===== config.mk =====
export PLATFORM = asap7
export DESIGN_NAME = mdio_peripheral
export DESIGN_NICKNAME = d
export VERILOG_FILES = /design/src/rtl/mdio_pkg.sv /design/src/rtl/mdio_mdc_edge.sv /design/src/rtl/mdio_peripheral.sv
export SDC_FILE = /design/constraint.sdc
export NUM_CORES = 1
export LEC_CHECK = 0
export ABC_AREA = 1
export BUFFER_PORTS_ARGS = -buffer_cell BUFx2_ASAP7_75t_R
export CORE_MARGIN = 1.5
export CORE_UTILIZATION = 54
export CORNER = BC
export CTS_CLUSTER_SIZE = 14
export DETAILED_ROUTE_END_ITERATION = 16
export PLACE_DENSITY = 0.86
export SLEW_MARGIN = 20
export SYNTH_ARGS = -nofsm -noshare
export SYNTH_HDL_FRONTEND = slang
export SYNTH_SLANG_ARGS = --single-unit

===== constraint.sdc =====
# times in ps, capacitances in fF
create_clock -name CLK -period 215 [get_ports CLK]
set_clock_uncertainty 15 [all_clocks]
set_input_delay 64.5 -clock CLK [delete_from_list [all_inputs] [get_ports CLK]]
set_output_delay 64.5 -clock CLK [all_outputs]
set_load 5 [all_outputs]

===== src/rtl/mdio_pkg.sv =====
`default_nettype none
// ============================================================================
//  Module      : mdio_pkg
//  Description : Shared constants, header layout, state encoding and the
//                header decode helper for the Clause 22 MDIO peripheral.
//  Revision    : 1.0 - initial release
// ============================================================================
package mdio_pkg;

   // Frame field codes
   localparam logic [1:0] ST_CODE  = 2'b01;
   localparam logic [1:0] OP_WRITE = 2'b01;
   localparam logic [1:0] OP_READ  = 2'b10;

   // Field widths
   localparam int PHYAD_W    = 5;
   localparam int REGAD_W    = 5;
   localparam int DATA_W     = 16;
   localparam int FRAME_BITS = 32;
   localparam int CNT_W      = $clog2(FRAME_BITS);
   localparam int HDR_W      = 2 + PHYAD_W + REGAD_W;

   // Bit positions inside a frame, counted in MDC rising edges
   localparam logic [CNT_W-1:0] BIT_ST1      = CNT_W'(1);
   localparam logic [CNT_W-1:0] BIT_HDR0     = CNT_W'(2);
   localparam logic [CNT_W-1:0] BIT_HDR_LAST = CNT_W'(13);
   localparam logic [CNT_W-1:0] BIT_TA0      = CNT_W'(14);
   localparam logic [CNT_W-1:0] BIT_TA1      = CNT_W'(15);
   localparam logic [CNT_W-1:0] BIT_LAST     = CNT_W'(FRAME_BITS - 1);

   // Peripheral state encoding
   localparam int STATE_W = 3;
   localparam logic [STATE_W-1:0] IDLE  = 3'd0;
   localparam logic [STATE_W-1:0] ST    = 3'd1;
   localparam logic [STATE_W-1:0] HDR   = 3'd2;
   localparam logic [STATE_W-1:0] WTA   = 3'd3;
   localparam logic [STATE_W-1:0] WDATA = 3'd4;
   localparam logic [STATE_W-1:0] RTA   = 3'd5;
   localparam logic [STATE_W-1:0] RDATA = 3'd6;
   localparam logic [STATE_W-1:0] SKIP  = 3'd7;

   // Header bits in arrival order: OP first, REGAD last
   typedef struct packed {
      logic [1:0]         op;
      logic [PHYAD_W-1:0] phyad;
      logic [REGAD_W-1:0] regad;
   } mdio_hdr_t;

   typedef enum logic [1:0] {
      ACT_SKIP  = 2'd0,
      ACT_WRITE = 2'd1,
      ACT_READ  = 2'd2
   } mdio_act_t;

   // Decide what a completed header asks of this PHY
   function automatic mdio_act_t hdr_action(input mdio_hdr_t hdr,
                                            input logic [PHYAD_W-1:0] my_addr);
      mdio_act_t act;
      act = ACT_SKIP;
      if (hdr.phyad == my_addr) begin
         if (hdr.op == OP_WRITE) begin
            act = ACT_WRITE;
         end else if (hdr.op == OP_READ) begin
            act = ACT_READ;
         end
      end
      return act;
   endfunction

endpackage
`default_nettype wire


===== src/rtl/mdio_mdc_edge.sv =====
`default_nettype none
// ============================================================================
//  Module      : mdio_mdc_edge
//  Description : Registers MDC in the system clock domain and produces
//                single-cycle rise / fall pulses. MDC is generated
//                synchronously to the system clock, so no synchroniser.
//  Revision    : 1.0 - initial release
// ============================================================================
module mdio_mdc_edge (
   input  logic clk_i,
   input  logic rst_n_i,
   input  logic mdc_i,
   output logic rise_o,
   output logic fall_o
);

   logic mdc_q;

   // Previous MDC level; cleared in reset so a high MDC looks like a rise later
   always_ff @(posedge clk_i) begin
      if (!rst_n_i) begin
         mdc_q <= 1'b0;
      end else begin
         mdc_q <= mdc_i;
      end
   end

   assign rise_o = mdc_i & ~mdc_q;
   assign fall_o = ~mdc_i & mdc_q;

endmodule
`default_nettype wire


===== src/rtl/mdio_peripheral.sv =====
`default_nettype none
// ============================================================================
//  Module      : mdio_peripheral
//  Description : PHY-side Clause 22 MDIO responder. Decodes frames seen on
//                MDC / MDIO_OUT / MDIO_OE, strobes writes into a local
//                register file and returns read data on MDIO_IN.
//  Revision    : 1.0 - initial release
// ============================================================================
module mdio_peripheral
   import mdio_pkg::*;
#(
   parameter logic [PHYAD_W-1:0] PHY_ADDR = 5'b00001
) (
   input  logic               CLK,
   input  logic               RESET,
   input  logic               MDC,
   input  logic               MDIO_OUT,
   input  logic               MDIO_OE,
   input  logic [DATA_W-1:0]  RD_DATA,
   output logic               MDIO_IN,
   output logic               PHY_OE,
   output logic [REGAD_W-1:0] ADDR,
   output logic [DATA_W-1:0]  WR_DATA,
   output logic               WR_STB,
   output logic               FRAME_DONE
);

   logic               rise;
   logic               fall;

   logic [STATE_W-1:0] state_q,      state_d;
   logic [CNT_W-1:0]   bitcnt_q,     bitcnt_d;
   logic [HDR_W-2:0]   hdr_sr_q,     hdr_sr_d;
   logic [DATA_W-2:0]  rx_sr_q,      rx_sr_d;
   logic [DATA_W-1:0]  tx_sr_q,      tx_sr_d;
   logic [REGAD_W-1:0] addr_q,       addr_d;
   logic [DATA_W-1:0]  wr_data_q,    wr_data_d;
   logic               wr_stb_q,     wr_stb_d;
   logic               frame_done_q, frame_done_d;
   logic               mdio_in_q,    mdio_in_d;
   logic               phy_oe_q,     phy_oe_d;

   // Header including the bit arriving on this rise, and what it requests
   mdio_hdr_t          hdr_next;
   mdio_act_t          hdr_act;

   // Controller frame bits, valid only while it is driving
   logic               ctl_valid;

   mdio_mdc_edge u_mdc_edge (
      .clk_i   (CLK),
      .rst_n_i (RESET),
      .mdc_i   (MDC),
      .rise_o  (rise),
      .fall_o  (fall)
   );

   assign hdr_next  = {hdr_sr_q, MDIO_OUT};
   assign hdr_act   = hdr_action(hdr_next, PHY_ADDR);
   assign ctl_valid = MDIO_OE;

   // State register
   always_ff @(posedge CLK) begin
      if (!RESET) begin
         state_q <= IDLE;
      end else begin
         state_q <= state_d;
      end
   end

   // Next-state decode; controller drop-out aborts only the phases it drives
   always_comb begin
      state_d = state_q;
      unique case (state_q)
         IDLE: begin
            if (rise && ctl_valid && (MDIO_OUT == ST_CODE[1])) begin
               state_d = ST;
            end
         end
         ST: begin
            if (rise) begin
               if (!ctl_valid) begin
                  state_d = IDLE;
               end else if (MDIO_OUT == ST_CODE[0]) begin
                  state_d = HDR;
               end
            end
         end
         HDR: begin
            if (rise) begin
               if (!ctl_valid) begin
                  state_d = IDLE;
               end else if (bitcnt_q == BIT_HDR_LAST) begin
                  unique case (hdr_act)
                     ACT_WRITE: state_d = WTA;
                     ACT_READ:  state_d = RTA;
                     default:   state_d = SKIP;
                  endcase
               end
            end
         end
         WTA: begin
            if (rise) begin
               if (!ctl_valid) begin
                  state_d = IDLE;
               end else if (bitcnt_q == BIT_TA1) begin
                  state_d = WDATA;
               end
            end
         end
         WDATA: begin
            if (rise) begin
               if (!ctl_valid || (bitcnt_q == BIT_LAST)) begin
                  state_d = IDLE;
               end
            end
         end
         RTA: begin
            if (fall && (bitcnt_q == BIT_TA1)) begin
               state_d = RDATA;
            end
         end
         RDATA: begin
            // Counter wraps to zero on rise 31; the next fall ends the frame
            if (fall && (bitcnt_q == '0)) begin
               state_d = IDLE;
            end
         end
         SKIP: begin
            if (rise && (bitcnt_q == BIT_LAST)) begin
               state_d = IDLE;
            end
         end
         default: state_d = IDLE;
      endcase
   end

   // Datapath and output next values for the current state
   always_comb begin
      bitcnt_d     = bitcnt_q;
      hdr_sr_d     = hdr_sr_q;
      rx_sr_d      = rx_sr_q;
      tx_sr_d      = tx_sr_q;
      addr_d       = addr_q;
      wr_data_d    = wr_data_q;
      wr_stb_d     = 1'b0;
      frame_done_d = 1'b0;
      mdio_in_d    = mdio_in_q;
      phy_oe_d     = phy_oe_q;
      unique case (state_q)
         IDLE: begin
            if (rise && ctl_valid && (MDIO_OUT == ST_CODE[1])) begin
               bitcnt_d = BIT_ST1;
            end
         end
         ST: begin
            if (rise && ctl_valid && (MDIO_OUT == ST_CODE[0])) begin
               bitcnt_d = BIT_HDR0;
            end
         end
         HDR: begin
            if (rise) begin
               if (!ctl_valid) begin
                  bitcnt_d = '0;
               end else begin
                  hdr_sr_d = hdr_next[HDR_W-2:0];
                  bitcnt_d = bitcnt_q + CNT_W'(1);
                  if ((bitcnt_q == BIT_HDR_LAST) && (hdr_act != ACT_SKIP)) begin
                     addr_d = hdr_next.regad;
                  end
               end
            end
         end
         WTA: begin
            if (rise) begin
               bitcnt_d = ctl_valid ? (bitcnt_q + CNT_W'(1)) : '0;
            end
         end
         WDATA: begin
            if (rise) begin
               if (!ctl_valid) begin
                  bitcnt_d = '0;
               end else begin
                  rx_sr_d  = {rx_sr_q[DATA_W-3:0], MDIO_OUT};
                  bitcnt_d = bitcnt_q + CNT_W'(1);
                  if (bitcnt_q == BIT_LAST) begin
                     wr_data_d    = {rx_sr_q, MDIO_OUT};
                     wr_stb_d     = 1'b1;
                     frame_done_d = 1'b1;
                  end
               end
            end
         end
         RTA: begin
            // ADDR settled one rise earlier, so RD_DATA is valid here
            if (rise && (bitcnt_q == BIT_TA0)) begin
               tx_sr_d  = RD_DATA;
               bitcnt_d = BIT_TA1;
            end else if (fall && (bitcnt_q == BIT_TA1)) begin
               phy_oe_d  = 1'b1;
               mdio_in_d = 1'b0;
            end
         end
         RDATA: begin
            if (rise) begin
               bitcnt_d = bitcnt_q + CNT_W'(1);
            end else if (fall) begin
               if (bitcnt_q == '0) begin
                  phy_oe_d     = 1'b0;
                  mdio_in_d    = 1'b0;
                  frame_done_d = 1'b1;
               end else begin
                  mdio_in_d = tx_sr_q[DATA_W-1];
                  tx_sr_d   = {tx_sr_q[DATA_W-2:0], 1'b0};
               end
            end
         end
         SKIP: begin
            if (rise) begin
               bitcnt_d = bitcnt_q + CNT_W'(1);
            end
         end
         default: begin
            bitcnt_d = '0;
         end
      endcase
   end

   // Datapath and output registers
   always_ff @(posedge CLK) begin
      if (!RESET) begin
         bitcnt_q     <= '0;
         hdr_sr_q     <= '0;
         rx_sr_q      <= '0;
         tx_sr_q      <= '0;
         addr_q       <= '0;
         wr_data_q    <= '0;
         wr_stb_q     <= 1'b0;
         frame_done_q <= 1'b0;
         mdio_in_q    <= 1'b0;
         phy_oe_q     <= 1'b0;
      end else begin
         bitcnt_q     <= bitcnt_d;
         hdr_sr_q     <= hdr_sr_d;
         rx_sr_q      <= rx_sr_d;
         tx_sr_q      <= tx_sr_d;
         addr_q       <= addr_d;
         wr_data_q    <= wr_data_d;
         wr_stb_q     <= wr_stb_d;
         frame_done_q <= frame_done_d;
         mdio_in_q    <= mdio_in_d;
         phy_oe_q     <= phy_oe_d;
      end
   end

   // Bus drive is gated by reset so a mid-read reset releases the line at once
   assign MDIO_IN    = mdio_in_q & RESET;
   assign PHY_OE     = phy_oe_q & RESET;
   assign ADDR       = addr_q;
   assign WR_DATA    = wr_data_q;
   assign WR_STB     = wr_stb_q;
   assign FRAME_DONE = frame_done_q;

endmodule
`default_nettype wire

==> run_results.csv, run 1 <==
group,metric,value,unit
power_and_ir_drop,leakage,45.52,nW
power_and_ir_drop,switching_share,31.90,%
drt,ant_nets,0,
logic_synthesis,syn_inst,485,
drt,firstDrtPassIters,3,
clocking,clock-sinks,76,
setup_path,worst_r2r_endpoint,"tx_sr_q[8]",
setup_path,slowest_delay,57,ps
logic_synthesis,ys_async_sr_fraction,0,%
global_route,track_usage,7.245,%
layout,fin_nets,579,
clocking,clock_latency,49,ps
power_and_ir_drop,switching_power,0.3743,mW
setup_path,startpoint_type,"register",
floorplan,rows,38,
setup_path,crit_path_start,"state_q[0]",
min_path,whs_endpoint,"tx_sr_q[0]",
drt,drc,0,
logic_synthesis,synth_area_leaders,"DFFHQNx1 37%, NOR2x1 9.0%, OAI21x1 6.8%, OA21x2 6.5%, AOI21x1 6.0%",
min_path,hold_class,"in -> reg",
setup_path,path_max_fanout,8,
sta,finalCritPeriodShare,98.98,%
floorplan,coreArea,108.0,um2
floorplan,initial_utilization,55.59,%
setup_path,worstPathArrival,235,ps
sta,slew_violations,0,
setup_path,crit_chain,"NAND2x1, NOR2x1, AO21x2, NAND3x2, BUFx6f, OAI21x1, AOI21x1",
floorplan,die-area,183.5,um2
power_and_ir_drop,power_frac_comb,22.5,%
power_and_ir_drop,p_per_area,16920,nW/um2
sta,slew_headroom,70.25,%
logic_synthesis,yosysWarnings,1,
logic_synthesis,yosysTopAreaCell,"DFFHQNx1",
global_route,grt_pass1_wl,1747,um
run,cap_violations,0,
place,port-buffer-count,45,
global_route,grt_overflow,0,
place,dp_hpwl,799.8,um
sta,hold_viol_final,0,
clocking,htreeDepth,3,
logic_synthesis,synth_fp_nets,506,
logic_synthesis,synth_area,60.06,um2
drt,wirelength,1042,um
clocking,cts_tree,"built",
global_route,grt_pass1_vias,3996,
drt,vias_per_cell,6.460,
sta,setup_viol,0,
layout,layout_commonest_cell,"DFFHQNx1",
power_and_ir_drop,seq_power_share,48.1,%
logic_synthesis,ys_ff_latch,76,
power_and_ir_drop,p_clk_share,29.4,%
logic_synthesis,post_synth.cell_area_avg,0.1238,um2
sta,min_period,212.8,ps
global_route,grt_max_degree,60,
sta,final.setup.tns,0,ps
clocking,cts_root_buffer,"BUFx2",
setup_path,cp.required,238,ps
power_and_ir_drop,p_int,0.7991,mW
sta,tightest_slew,95.19,ps
setup_path,reg2reg_slack,2,ps
drt,drt_first_iter_violations,120,
layout,diodes,0,
sta,hold_slack,14.29,ps
layout,drive_above_1_share,34.64,%
floorplan,die_width,13.55,um
setup_path,crit_slowest_cell,"DFFHQNx2",
logic_synthesis,synth-seq-area-share,36.90,%
setup_path,crit_path_end_kind,"register",
min_path,whs_path_depth,3,
min_path,hp-start,"RD_DATA[0]",
logic_synthesis,yosys.area.top_type_share,36.90,%
logic_synthesis,ys_types,30,
setup_path,path_class,"reg -> reg",
power_and_ir_drop,irDropWorstVdd,6.469,mV
clocking,cts_buffers,9,
sta,max_freq,4699,MHz
floorplan,die_h,13.55,um
setup_path,ff2ff_path_depth,7,
layout,layout_common_cells,"73 x DFFHQNx1, 65 x INVx1, 61 x NOR2x1",
floorplan,ios,46,
logic_synthesis,synth_ff_type,"DFFHQNx1",
place,place.gp.congestion,0.5061,
outcome,status,"complete, no violations",
layout,syn_to_final_growth,15.49,%
power_and_ir_drop,power,1.173,mW
clocking,path_clk_slew,29,ps
drt,wl_per_cell,1.631,um
setup_path,timing.rr.start,"state_q[0]",
drt,vias,4128,
clocking,cts_max_path_buffers,2,
sta,rsz0062_at_grt,"yes",
[flip-flops by register name, indices dropped and copies added (netlist names)]
register	flops
ADDR	5
phy_oe_q	1
bitcnt_q	5
u_mdc_edge.mdc_q	1
FRAME_DONE	1
rx_sr_q	15
hdr_sr_q	11
WR_DATA	16
mdio_in_q	1
state_q	3
tx_sr_q	16
WR_STB	1
[cell usage after synthesis (7+ instances only)]
cell,instances
AND2x2,18
NOR2x1,62
BUFx6f,7
NAND2x1,32
OA21x2,38
AO22x1,14
OAI21x1,35
NAND3x1,7
AO21x1,32
AND3x1,16
BUFx2,17
INVx1,66
AOI21x1,31
DFFHQNx1,76
[repair_timing]
action	4_1_cts	5_1_grt
endpoints found under the hold margin	0	0
setup endpoints to repair	30	48
pin swaps	0	3
resized for setup	4	2
setup buffers	0	1
hold buffers	0	0
[worst max-delay path by stage]
stage / end / slack, ps
detailed placement: state_q[1] / -8
finish: tx_sr_q[8] / 2
CTS: tx_sr_q[8] / 2
floorplan: WR_DATA[11] / 0.4
global route: tx_sr_q[8] / -5
global placement: tx_sr_q[6] / -7
[routing by layer]
| layer | track usage [%] | up-vias | routed length (um) |
|---|---|---|---|
| M7 | 0 | - | 0 |
| M6 | 0 | 0 | 0 |
| M5 | 2.426 | 0 | 43 |
| M4 | 1.990 | 44 | 78 |
| M3 | 15.00 | 186 | 527 |
| M2 | 15.78 | 2187 | 393 |
| M1 | - | 1711 | - |
[per-stage QoR]
stage | cell area, um2 | setup slack [ps] | utilization, % | cells
floorplan | 60.65 | 0.3867 | - | 485
global placement | 67.56 | -6.748 | 62.54 | 622
detailed placement | 67.56 | -8.346 | 62.54 | 622
CTS | 69.23 | 1.539 | 64.08 | 638
global route | 69.36 | -4.622 | 64.20 | 639
finish | 69.36 | 2.192 | 64.20 | 639
[cell type report]
cell class | instances | area (um2)
fill | 545 | 38.68
multi-input combinational | 308 | 32.15
sequential | 76 | 22.21
timing repair buffer | 90 | 7.742
inverter | 73 | 3.455
tap | 76 | 2.216
clock buffer | 12 | 1.239
clock inverter | 4 | 0.3499
[cells by family after synthesis]
kind of cell	after synthesis	share of synthesized area, %
buffers and inverters	101	10.08
DFF	76	36.90
and+or+nand+nor	150	24.25
AOI/OAI and AO/OA	156	28.24
xor gates and xnor gates	2	0.5341
[worst max-delay path: cells and delay by family (launching register included)]
kind,cells,cell delay [ps]
compound gates,3,48
simple gates,3,58
buf+inv,1,20
flops,1,57
[power by group through the flow]
stage               Combinational, mW  Clock [mW]  Sequential (mW)
detailed placement              0.258           0            0.585
CTS                             0.258       0.351            0.564
finish                          0.264       0.345            0.564
global route                    0.275       0.368            0.565
floorplan                       0.207           0            0.582
global placement                0.254           0            0.585
(Power assumes the default switching activity.)
==> run 2: changes to the inputs <==
CORE_UTILIZATION = 40   (was 54)
PLACE_DENSITY = 0.7   (was 0.86)
==> run_results.csv, run 2 (same netlist as run 1, synthesis figures left out) <==
group,metric,value,unit
sta,rsz0062_at_grt,"no",
setup_path,worst_r2r_endpoint,"tx_sr_q[9]",
sta,min_period,210.0,ps
sta,hold_viol_final,0,
drt,drt-m2-wl,440,um
layout,stdcell_count,644,
global_route,grt_pass1_vias,3785,
setup_path,worstPathArrival,233,ps
layout,layout_common_cells,"74 x DFFHQNx1, 64 x INVx1, 61 x NOR2x1",
place,place_inst,628,
setup_path,ff2ff_path_depth,7,
sta,fin_ws,5.008,ps
clocking,clock-sinks,76,
setup_path,crit_family,"flip-flops",
global_route,grt_pass1_wl,1717,um
min_path,whs_path_depth,3,
drt,wl_m3,483,um
clocking,cts_tree,"built",
sta,max_freq,4762,MHz
global_route,track_usage,5.669,%
power_and_ir_drop,leakage,44.61,nW
layout,drive_above_1_share,33.99,%
power_and_ir_drop,power,1.154,mW
setup_path,crit_path_start,"state_q[2]",
sta,setup_viol,0,
layout,seqCellArea,22.19,um2
drt,drc,0,
sta,final.setup.tns,0,ps
min_path,hold_class,"in -> reg",
layout,diodes,0,
setup_path,worst_path_most_repeated_cell,"BUFx6f",
layout,fill_cells,740,
clocking,cts_max_path_buffers,2,
floorplan,die_h,15.25,um
global_route,grt_overflow,0,
setup_path,worst-path-buf-inv,2,
layout,layout_commonest_cell,"DFFHQNx1",
setup_path,cp.required,238,ps
setup_path,reg2reg_slack,5,ps
global_route,grt_max_degree,51,
layout,finish.utilization,47.65,%
setup_path,path_class,"reg -> reg",
sta,slew_headroom,70.96,%
drt,firstDrtPassIters,4,
place,dp_hpwl,789.3,um
outcome,status,"complete, no violations",
power_and_ir_drop,irDropWorstVdd,4.902,mV
setup_path,slowest_delay,54,ps
clocking,cts_root_buffer,"BUFx4",
setup_path,timing.rr.start,"state_q[2]",
layout,multiInputGateArea,32.21,um2
drt,wl_per_cell,1.601,um
setup_path,crit_path_end_kind,"register",
setup_path,crit_chain,"BUFx6f, NOR2x1, AO21x2, NAND3x2, BUFx6f, OAI21x1, AOI21x1",
clocking,clock_latency,47,ps
layout,syn_to_final_growth,15.03,%
drt,wl_m4,89,um
floorplan,die_width,15.25,um
clocking,path_clk_slew,17,ps
sta,slew_violations,0,
place,place.gp.congestion,0.5744,
power_and_ir_drop,p_per_area,16700,nW/um2
drt,vias_per_cell,6.233,
setup_path,cp.depth,7,
setup_path,crit_slowest_cell,"DFFHQNx2",
floorplan,initial_utilization,41.42,%
run,cap_violations,0,
floorplan,ios,46,
setup_path,path_max_fanout,21,
place,port-buffer-count,45,
clocking,cts_buffers,9,
sta,tightest_slew,92.93,ps
floorplan,coreArea,145.0,um2
floorplan,rows,44,
place,pre_cts_slack,-18.24,ps
drt,wirelength,1031,um
layout,fin_nets,573,
sta,finalCritPeriodShare,97.67,%
drt,drt_first_iter_violations,100,
floorplan,die-area,232.7,um2
drt,vias,4014,
drt,ant_nets,0,
clocking,htreeDepth,3,
setup_path,startpoint_type,"register",
setup_path,endpoint,"tx_sr_q[9]",
run 2: routing by layer:
layer  part of all wire [%]  vias to the layer above  GRT usage, %
M1                        -                     1697             -
M2                       43                     2138         12.69
M3                       47                      156         11.02
M4                      8.6                       23         2.411
M5                      1.7                        0         1.471
M6                        0                        0             0
M7                        0                        -             0
run 2: worst min-delay path by stage:
| stage | endpoint | slack (ps) | startpoint |
|---|---|---|---|
| after floorplan | tx_sr_q[15] | 20 | tx_sr_q[15] |
| final | tx_sr_q[0] | 17 | RD_DATA[0] |
| after global routing | tx_sr_q[0] | 14 | RD_DATA[0] |
| after detailed placement | tx_sr_q[15] | 21 | tx_sr_q[15] |
| after global placement | tx_sr_q[15] | 21 | tx_sr_q[15] |
| after CTS | tx_sr_q[0] | 15 | RD_DATA[0] |
run 2: worst register-to-register path: stages, from the launching register on:
cell	delay, ps
DFFHQNx2	54
BUFx6f	20
NOR2x1	18
AO21x2	26
NAND3x2	17
BUFx6f	23
OAI21x1	17
AOI21x1	11
run 2: layout make-up:
type                       count  area share (%)
clock buffer                  14           1.921
tap                           88           3.715
multi-input combinational    308           46.62
clock inverter                 1          0.1477
timing repair buffer          84           10.45
sequential                    76           32.12
inverter                      73           5.023
run 2: what timing repair did:
action,in CTS,in global routing
hold buffers,0,0
gates resized for setup,3,2
pin swaps,0,1
setup buffers,0,1
setup endpoints to repair,16,14
run 2: metrics by stage:
stage	cell area (um2)	hold slack, ps
finish	69.08	16.56
global route	69.08	13.71
CTS	68.86	14.76
detailed placement	67.39	21.10
global placement	67.39	21.37
floorplan	60.65	19.52
run 2: where the power goes:
group	internal, mW	total, mW	switching (mW)	leakage, nW
sequential	0.548	0.566	0.0176	12.6
clock	0.138	0.319	0.181	1.03
combinational	0.111	0.269	0.157	31.0
total	0.798	1.15	0.356	44.6
==> run 3: changes to the inputs <==
GPL_TIMING_DRIVEN = 0   (was not set)
SETUP_SLACK_MARGIN = 30.0   (was not set)
==> run_results.csv, run 3 (same netlist as run 1, synthesis figures left out) <==
group,metric,value,unit
outcome,status,"complete, no violations",
min_path,hold_class,"in -> reg",
setup_path,crit_family,"buffers and inverters",
layout,fin_nets,644,
floorplan,ios,46,
global_route,grt_pass1_wl,1984,um
setup_path,path_max_fanout,5,
clocking,htreeDepth,3,
drt,vias_per_cell,6.274,
min_path,whs_endpoint,"tx_sr_q[0]",
setup_path,crit_chain,"INVx4, AND3x1, BUFx6f, OAI21x1, BUFx3, OAI21x1, BUFx3, OAI21x1, AOI21x1",
place,place.gp.congestion,0.5131,
layout,layout_common_cells,"81 x BUFx3, 73 x DFFHQNx1, 56 x INVx1",
min_path,whs_path_depth,3,
place,dp_hpwl,824.2,um
setup_path,cp.required,239,ps
sta,final.setup.tns,0,ps
setup_path,worstPathArrival,236,ps
floorplan,coreArea,145.0,um2
setup_path,worst_r2r_endpoint,"bitcnt_q[4]",
setup_path,path_class,"reg -> reg",
clocking,cts_hold_buffers,0,
drt,firstDrtPassIters,2,
sta,hold_viol_final,0,
setup_path,crit_path_end_kind,"register",
setup_path,worst-path-buf-inv,4,
place,port-buffer-count,43,
sta,slew_violations,0,
layout,drive_above_1_share,49.04,%
floorplan,initial_utilization,41.42,%
sta,min_period,211.3,ps
layout,multiInputGateArea,33.90,um2
drt,wl_m4,82,um
clocking,clock_latency,49,ps
clocking,cts_tree,"built",
place,placed_area,66.97,um2
sta,setup_viol,0,
floorplan,die-area,232.7,um2
layout,seqCellArea,22.21,um2
setup_path,startpoint_type,"register",
layout,fill_cells,665,
clocking,path_clk_slew,21,ps
setup_path,reg2reg_slack,4,ps
global_route,track_usage,6.636,%
setup_path,worst_path_most_repeated_cell,"OAI21x1",
global_route,grt_pass1_vias,4260,
drt,drc,0,
sta,tightest_slew,42.64,ps
power_and_ir_drop,leakage,63.04,nW
layout,layout_commonest_cell,"BUFx3",
clocking,clock-sinks,76,
setup_path,crit_slowest_cell,"DFFHQNx2",
drt,wirelength,1236,um
layout,syn_to_final_growth,36.42,%
global_route,grt_overflow,0,
clocking,cts_buffers,9,
layout,diodes,0,
power_and_ir_drop,power,1.356,mW
layout,fin_area,81.93,um2
drt,wl_per_cell,1.726,um
sta,max_freq,4734,MHz
clocking,cts_max_path_buffers,2,
power_and_ir_drop,p_per_area,16560,nW/um2
layout,finish.utilization,56.51,%
global_route,grt_max_degree,16,
clocking,cts_root_buffer,"BUFx4",
min_path,hp-start,"RD_DATA[0]",
setup_path,slowest_delay,57,ps
sta,finalCritPeriodShare,98.26,%
drt,drt_first_iter_violations,73,
power_and_ir_drop,irDropWorstVdd,5.801,mV
sta,rsz0062_at_grt,"yes",
floorplan,die_width,15.25,um
drt,ant_nets,0,
floorplan,die_h,15.25,um
floorplan,rows,44,
run,cap_violations,0,
setup_path,ff2ff_path_depth,9,
drt,drt-m2-wl,488,um
drt,wl_m3,612,um
sta,slew_headroom,86.67,%
drt,vias,4492,
setup_path,timing.rr.start,"state_q[0]",
[run 3: changes by cell type in the layout (fill, tap and decap cells not counted), moves of 7 or more]
| cell | previous run | this run |
|---|---|---|
| AO22x1 | 14 | 2 |
| AO22x2 | 0 | 12 |
| BUFx12f | 0 | 7 |
| BUFx2 | 49 | 26 |
| BUFx3 | 30 | 81 |
| BUFx6f | 9 | 41 |
| INVx1 | 64 | 56 |
| NOR2x1 | 61 | 38 |
| NOR2x2 | 4 | 27 |
[run 3: power by group]
group          internal, mW  switching [mW]
combinational         0.145           0.175
sequential            0.547          0.0136
clock                 0.244           0.232
[run 3: repair_timing]
action                                  CTS  global route
gates cloned                              6             0
endpoints found under the setup margin   94           100
gates resized for setup                 105            34
setup buffers                            50            28
pin swaps                                45            25
endpoints found under the hold margin     0             0
[run 3: cell type report]
type | count | area share, %
multi-input cells | 308 | 41.38
plain buffers | 28 | 4.485
repair buffers | 127 | 16.02
inverters | 73 | 4.520
well taps | 88 | 3.132
flip-flops and latches | 76 | 27.10
clock buffers | 11 | 2.189
clock inverters | 5 | 1.175
[run 3: per-layer routing]
layer / track usage (%) / vias up / share of wire [%]
M7: 0 / - / 0
M6: 0 / 0 / 0
M5: 2.694 / 0 / 4.3
M4: 1.864 / 48 / 6.6
M3: 13.00 / 181 / 50
M2: 14.73 / 2423 / 39
M1: - / 1840 / -
[run 3: how the worst max path moves through the flow]
stage	startpoint	endpoint	slack, ps	cells past startpoint
after floorplan	MDC	bitcnt_q[0]	3	7
after global placement	MDC	bitcnt_q[2]	-31	8
after detailed placement	MDC	bitcnt_q[2]	-31	8
after CTS	RESET	PHY_OE	4	5
after global routing	state_q[0]	tx_sr_q[6]	-0.8	8
final	state_q[0]	bitcnt_q[4]	4	9
[run 3: per-stage QoR]
stage | hold WS [ps] | worst slack [ps] | std cells
floorplan | 19.52 | 3.265 | 485
global placement | 20.91 | -31.17 | 616
detailed placement | 21.38 | -30.71 | 616
CTS | 13.80 | 3.944 | 688
global route | 10.97 | -0.7899 | 716
finish | 12.85 | 3.741 | 716
[run 3: worst reg2reg max path: stages (launching register included)]
cell      delay, ps
DFFHQNx2         57
INVx4            11
AND3x1           21
BUFx6f           15
OAI21x1          15
BUFx3            19
OAI21x1           9
BUFx3            23
OAI21x1          10
AOI21x1           9
